**src/rtl/lsu_pkg.sv**
```systemverilog
// lsu_pkg: funct3 encodings, FSM state type and access-check helper for the load/store unit.
package lsu_pkg;

    localparam logic [2:0] F3_B  = 3'b000;
    localparam logic [2:0] F3_H  = 3'b001;
    localparam logic [2:0] F3_W  = 3'b010;
    localparam logic [2:0] F3_BU = 3'b100;
    localparam logic [2:0] F3_HU = 3'b101;

    typedef enum logic [1:0] {IDLE, READ, WRITE, RESP} lsu_state_t;

    // Misaligned half/word, undefined funct3, or unsigned store.
    function automatic logic lsu_err(input logic we, input logic [2:0] f3, input logic [1:0] off);
        return (f3 == 3'b011) || (f3[2:1] == 2'b11) || (we && f3[2]) ||
               (f3[1:0] == 2'b01 && off[0]) || (f3 == F3_W && off != 2'b00);
    endfunction

endpackage

```
**src/rtl/lsu_align.sv**
```systemverilog
// lsu_align: byte/half lane extract-and-extend for loads and lane merge for sub-word stores.
module lsu_align
    import lsu_pkg::*;
(
    input  logic [1:0]  off,
    input  logic [2:0]  funct3,
    input  logic [31:0] word,
    input  logic [31:0] wdata,
    output logic [31:0] ld,
    output logic [31:0] st
);

    logic [4:0]  sh;
    logic [7:0]  b;
    logic [15:0] h;

    always_comb begin
        sh = {off, 3'b000};
        b  = 8'(word >> sh);
        h  = off[1] ? word[31:16] : word[15:0];
        ld = funct3 == F3_B  ? {{24{b[7]}}, b} :
             funct3 == F3_BU ? {24'h0, b} :
             funct3 == F3_H  ? {{16{h[15]}}, h} :
             funct3 == F3_HU ? {16'h0, h} : word;
        st = funct3 == F3_B ? (word & ~(32'hFF << sh)) | (32'(wdata[7:0]) << sh) :
             funct3 == F3_H ? (off[1] ? {wdata[15:0], word[15:0]} : {word[31:16], wdata[15:0]}) :
             wdata;
    end

endmodule

```
**src/rtl/load_store_unit.sv**
```systemverilog
// load_store_unit: multi-cycle RV32I load/store initiator for a word-addressed data memory,
// with read-modify-write sub-word stores and misaligned/illegal access rejection.
module load_store_unit
    import lsu_pkg::*;
#(
    parameter int DM_ADDRESS = 9,
    parameter int DATA_W     = 32
) (
    input  logic                  clk,
    input  logic                  rst_n,
    input  logic                  req_valid,
    output logic                  req_ready,
    input  logic                  req_we,
    input  logic [2:0]            req_funct3,
    input  logic [31:0]           req_addr,
    input  logic [DATA_W-1:0]     req_wdata,
    output logic                  resp_valid,
    output logic                  resp_err,
    output logic [DATA_W-1:0]     resp_rdata,
    output logic                  mem_read,
    output logic                  mem_write,
    output logic [DM_ADDRESS-1:0] mem_addr,
    output logic [DATA_W-1:0]     mem_wd,
    input  logic [DATA_W-1:0]     mem_rd
);

    lsu_state_t  state, next;
    logic        rdy_q, we_q, err_q, acc, req_err, unused_addr;
    logic [1:0]  off_q;
    logic [2:0]  f3_q;
    logic [31:0] ld, st;

    assign acc         = req_valid && req_ready;
    assign req_err     = lsu_err(req_we, req_funct3, req_addr[1:0]);
    assign unused_addr = ^req_addr[31:DM_ADDRESS+2];

    always_ff @(posedge clk or negedge rst_n) begin
        if (!rst_n)
            state <= IDLE;
        else
            state <= next;
    end

    always_comb begin
        next = state;
        case (state)
            IDLE:    next = !acc ? IDLE : req_err ? RESP : (req_we && req_funct3 == F3_W) ? WRITE : READ;
            READ:    next = we_q ? WRITE : RESP;
            WRITE:   next = RESP;
            default: next = IDLE;
        endcase
    end

    always_comb begin
        req_ready  = rdy_q;
        mem_read   = state == READ;
        mem_write  = state == WRITE;
        resp_valid = state == RESP;
        resp_err   = state == RESP && err_q;
    end

    lsu_align u_align (
        .off    (off_q),
        .funct3 (f3_q),
        .word   (mem_rd),
        .wdata  (mem_wd),
        .ld     (ld),
        .st     (st)
    );

    // mem_wd holds the raw store data until READ replaces it with the merged word.
    always_ff @(posedge clk or negedge rst_n) begin
        if (!rst_n) begin
            rdy_q      <= 1'b0;
            we_q       <= 1'b0;
            err_q      <= 1'b0;
            off_q      <= '0;
            f3_q       <= '0;
            mem_addr   <= '0;
            mem_wd     <= '0;
            resp_rdata <= '0;
        end else begin
            rdy_q <= next == IDLE;
            if (acc) begin
                mem_addr <= req_addr[DM_ADDRESS+1:2];
                mem_wd   <= req_wdata;
                off_q    <= req_addr[1:0];
                f3_q     <= req_funct3;
                we_q     <= req_we;
                err_q    <= req_err;
            end
            if (state == READ && we_q)
                mem_wd <= st;
            if (state == READ && !we_q)
                resp_rdata <= ld;
        end
    end

endmodule

```
**config.mk**
```make
export PLATFORM = asap7
export DESIGN_NAME = load_store_unit
export DESIGN_NICKNAME = d
export VERILOG_FILES = /design/src/rtl/lsu_pkg.sv /design/src/rtl/lsu_align.sv /design/src/rtl/load_store_unit.sv
export SDC_FILE = /design/constraint.sdc
export NUM_CORES = 1
export LEC_CHECK = 0
export ABC_AREA = 1
export BUFFER_PORTS_ARGS = -buffer_cell BUFx2_ASAP7_75t_R
export CORE_MARGIN = 1
export CORE_UTILIZATION = 35
export CORNER = TC
export CTS_CLUSTER_DIAMETER = 5
export DETAILED_ROUTE_END_ITERATION = 16
export GPL_TIMING_DRIVEN = 0
export SYNTH_ARGS = -nofsm -noshare
export SYNTH_HDL_FRONTEND = slang
export SYNTH_SLANG_ARGS = --single-unit
```
**constraint.sdc**
```tcl
# times in ps, capacitances in fF
create_clock -name clk -period 575 [get_ports clk]
set_clock_uncertainty 15 [all_clocks]
set_input_delay 28.75 -clock clk [delete_from_list [all_inputs] [get_ports clk]]
set_output_delay 28.75 -clock clk [all_outputs]
set_load 2 [all_outputs]
```
==> results by group <==
Logic synthesis
  – Synth cell count leaders: 102 x INVx1, 87 x AOI21x1, 83 x DFFASRHQNx1
  – Yosys reg bits: 83
  – Register area share after synthesis: 36.0%
  – Yosys cell types: 28
  – Adder-Cell Fraction of Synth Area: 0%
  – Simple-gate share of the synthesized area: approximately 22%
  – Syn Area/Cell: about 0.13 um^2
  – Yosys top cell area share: a little over a third
  – Post-synth ARST share: between 90% and 100%
  – Compound-cell area share of the yosys netlist: 32.6%
  – Main synth FF type: DFFASRHQNx1
  – Dominant combinational cell family by area after synthesis: compound AO/OA/AOI/OAI gates
  – Post-Syn Area: roughly 87 um^2
  – Dominant cells by area after synthesis: DFFASRHQNx1 36%, AOI21x1 12%, AOI22x1 6.8%
  – Yosys warns: 1
  – Xor and xnor area share after synthesis: 0%
  – Area leader, netlist: DFFASRHQNx1
  – Most frequent cell after synthesis: INVx1
  – Syn Inst Count: 685

Finish
  – Antenna Diode Count: 0
  – Layout Nets: 1216
  – Syn-to-layout area delta: 38.6%
  – Layout cell share with drive strength beyond 1: 43.8%

Routing
  – DR pass1 iterations: 4
  – Vias after detailed routing: between 7000 and 8000
  – Vias per cell: roughly 6.3
  – Routed WL: between 2 and 2.5 mm
  – Antenna Violating Nets Remaining: 0
  – Avg WL per Cell: 2.01 um
  – Post-route DRC: 0
  – DRT iter0 DRCs: 92

Setup path
  – Worst Path Arrival: 411 ps
  – Worst-path fanout max: 10
  – Startpoint types: flop
  – CP Data Required Time: 610 ps
  – Reg2reg start: state[1]
  – Worst setup EP type: flop
  – R2R depth: 9
  – RR Endpoint: mem_wd[31]
  – Critical path class: reg -> reg
  – Reg-to-reg setup timing slack: 200 ps

Timing
  – Setup_tns: 0 ps
  – Setup violators final: 0
  – Max-slew violations: 0
  – PnR worst setup slack: 200 ps
  – Least-Margin Pin Slew: 112 ps
  – Hold_ws: between 3 and 4 ps
  – Fin crit share: 65.3%
  – Fmax: 2660 MHz
  – Relative slew slack: 64.9%
  – Fin. Hold Viols: 0
  – RSZ-0062 raised after global routing: false
  – Tmin final: 375 ps

Global routing
  – Vias in the first global route: between 7000 and 8000
  – Gr usage total: approximately a tenth
  – First-pass GRT wire length: 3.85 mm
  – Largest net degree at the start of global routing: 38
  – Grt ovf: 0

CTS
  – Cts repair resizes: 0
  – CTS root buf: BUFx4
  – CTS tree: built
  – CTS Buf Count: 9
  – Worst-Skew Late Latency: 66 ps
  – Postcts setup bufs: 0
  – Htree depth: 3
  – Clock Path Buffers: 2
  – Clk slew on worst S/H paths: 27 ps
  – Post-CTS Hold Buffers: 172
  – CTS sink count: 83

Pwr
  – Combinational Power Share: 65.1%
  – Sequential share of power: a little over a quarter
  – Clock group share of total power: 8.0%
  – P_sw: around 0.61 mW
  – PD cells: approximately 11000 nW/um^2
  – Leakage: 84.4 nW
  – Sw frac: approximately 47%
  – Peak VDD IR: 3180 uV
  – Internal: 0.695 mW

Hold path
  – Hold WC Path Type: in -> reg
  – Hold_sp: req_wdata[14]
  – Worst Hold End: mem_wd[14]
  – Hold Crit Depth: 6

Place
  – I/O Buffers: about 160
  – Post-DP HPWL: 1.95 mm
  – Place WS: 227 ps
  – GPL Wtd Cong: 0.575

Floorplanning
  – Die width: between 15 and 20 um
  – IO Count: 181
  – Die Area: 317 um^2
  – Row cnt: 58
  – Core Region: 247 um^2
  – Chip height: roughly 18 um
  – Starting density of the core: between 30% and 40%

Job
  – Max_cap viols: 0

Run status
  – Run status: complete, no violations
cell families after synthesis:
| kind of cell | after synthesis |
|---|---|
| compound gates | 245 |
| buf+inv | 151 |
| flops | 83 |
| other cells | 1 |
| simple gates | 205 |
per-stage QoR:
step	total power, mW	cell area (um^2)	std cells	utilization (%)
5_1_grt	1.37	121	1234	49.0
3_3_place_gp	1.16	106	1041	42.9
2_1_floorplan	0.976	91.0	767	-
6_report	1.31	121	1234	49.0
3_5_place_dp	1.16	107	1043	43.1
4_1_cts	1.31	121	1231	49.0
how the worst max path moves through the flow:
stage               startpoint          to  slack [ps]  depth (start not counted)
finish                state[1]  mem_wd[31]         200                          9
global route          state[1]  mem_wd[31]         190                          9
CTS                   state[1]  mem_wd[31]         202                          9
detailed placement    state[0]   mem_wd[7]         227                          8
global placement      state[0]   mem_wd[7]         228                          8
floorplan             state[1]   mem_wd[0]         263                          7
metal layers:
metal / vias to the layer above / routed length (um) / track usage [%]
M3: 420 / 1220 / 19.4
M1: 3010 / - / -
M5: 0 / 87 / 2.51
M4: 107 / 217 / 3.15
M6: 0 / 0 / 0
M7: - / 0 / 0
M2: 4180 / 950 / 21.6
area by class of cell:
cell class / count / area, um^2
timing repair buffer: 335 / 24.9
tie: 83 / 3.63
inverter: 112 / 5.13
multi-input combinational: 450 / 47.7
tap: 116 / 3.38
clock inverter: 5 / 0.656
buffer: 39 / 3.03
clock buffer: 11 / 1.17
fill: 1437 / 126
sequential: 83 / 31.5
critical path, stage by stage, from the launching register on:
cell and delay, ps:
DFFASRHQNx1 85, NAND2x2 34, NOR2x2 23, BUFx3 33, INVx2 34, BUFx2 54
AOI22x1 21, BUFx2 25, AOI21x1 12, BUFx2 19
power groups by stage:
stage,clock network [mW],registers [mW],logic [mW]
floorplan,0,0.346,0.630
global placement,0,0.358,0.797
detailed placement,0,0.359,0.801
CTS,0.106,0.353,0.853
global route,0.111,0.358,0.896
finish,0.105,0.352,0.852
layout by cell type, fill, tap and decap left out, types with 2 or more instances in the layout:
cell and instances:
AND2x2 58, AND3x1 23, AO21x1 37, AO22x1 7
AOI21x1 87, AOI22x1 41, BUFx16f 2, BUFx2 365
BUFx3 6, BUFx4 9, DFFASRHQNx1 83, INVx1 102
INVx2 7, INVx3 4, INVx4 2, NAND2x1 47
NAND2x2 5, NOR2x1 56, NOR2x2 2, NOR3x1 11
OA21x2 23, OAI21x1 48, OR3x1 2, TIEHIx1 83
state kept, by name (all words and copies together), names as in the netlist:
name / flops
mem_addr: 9
err_q: 1
req_ready: 1
resp_rdata: 32
state: 2
we_q: 1
mem_wd: 32
f3_q: 3
off_q: 2
(Power assumes the default switching activity.)
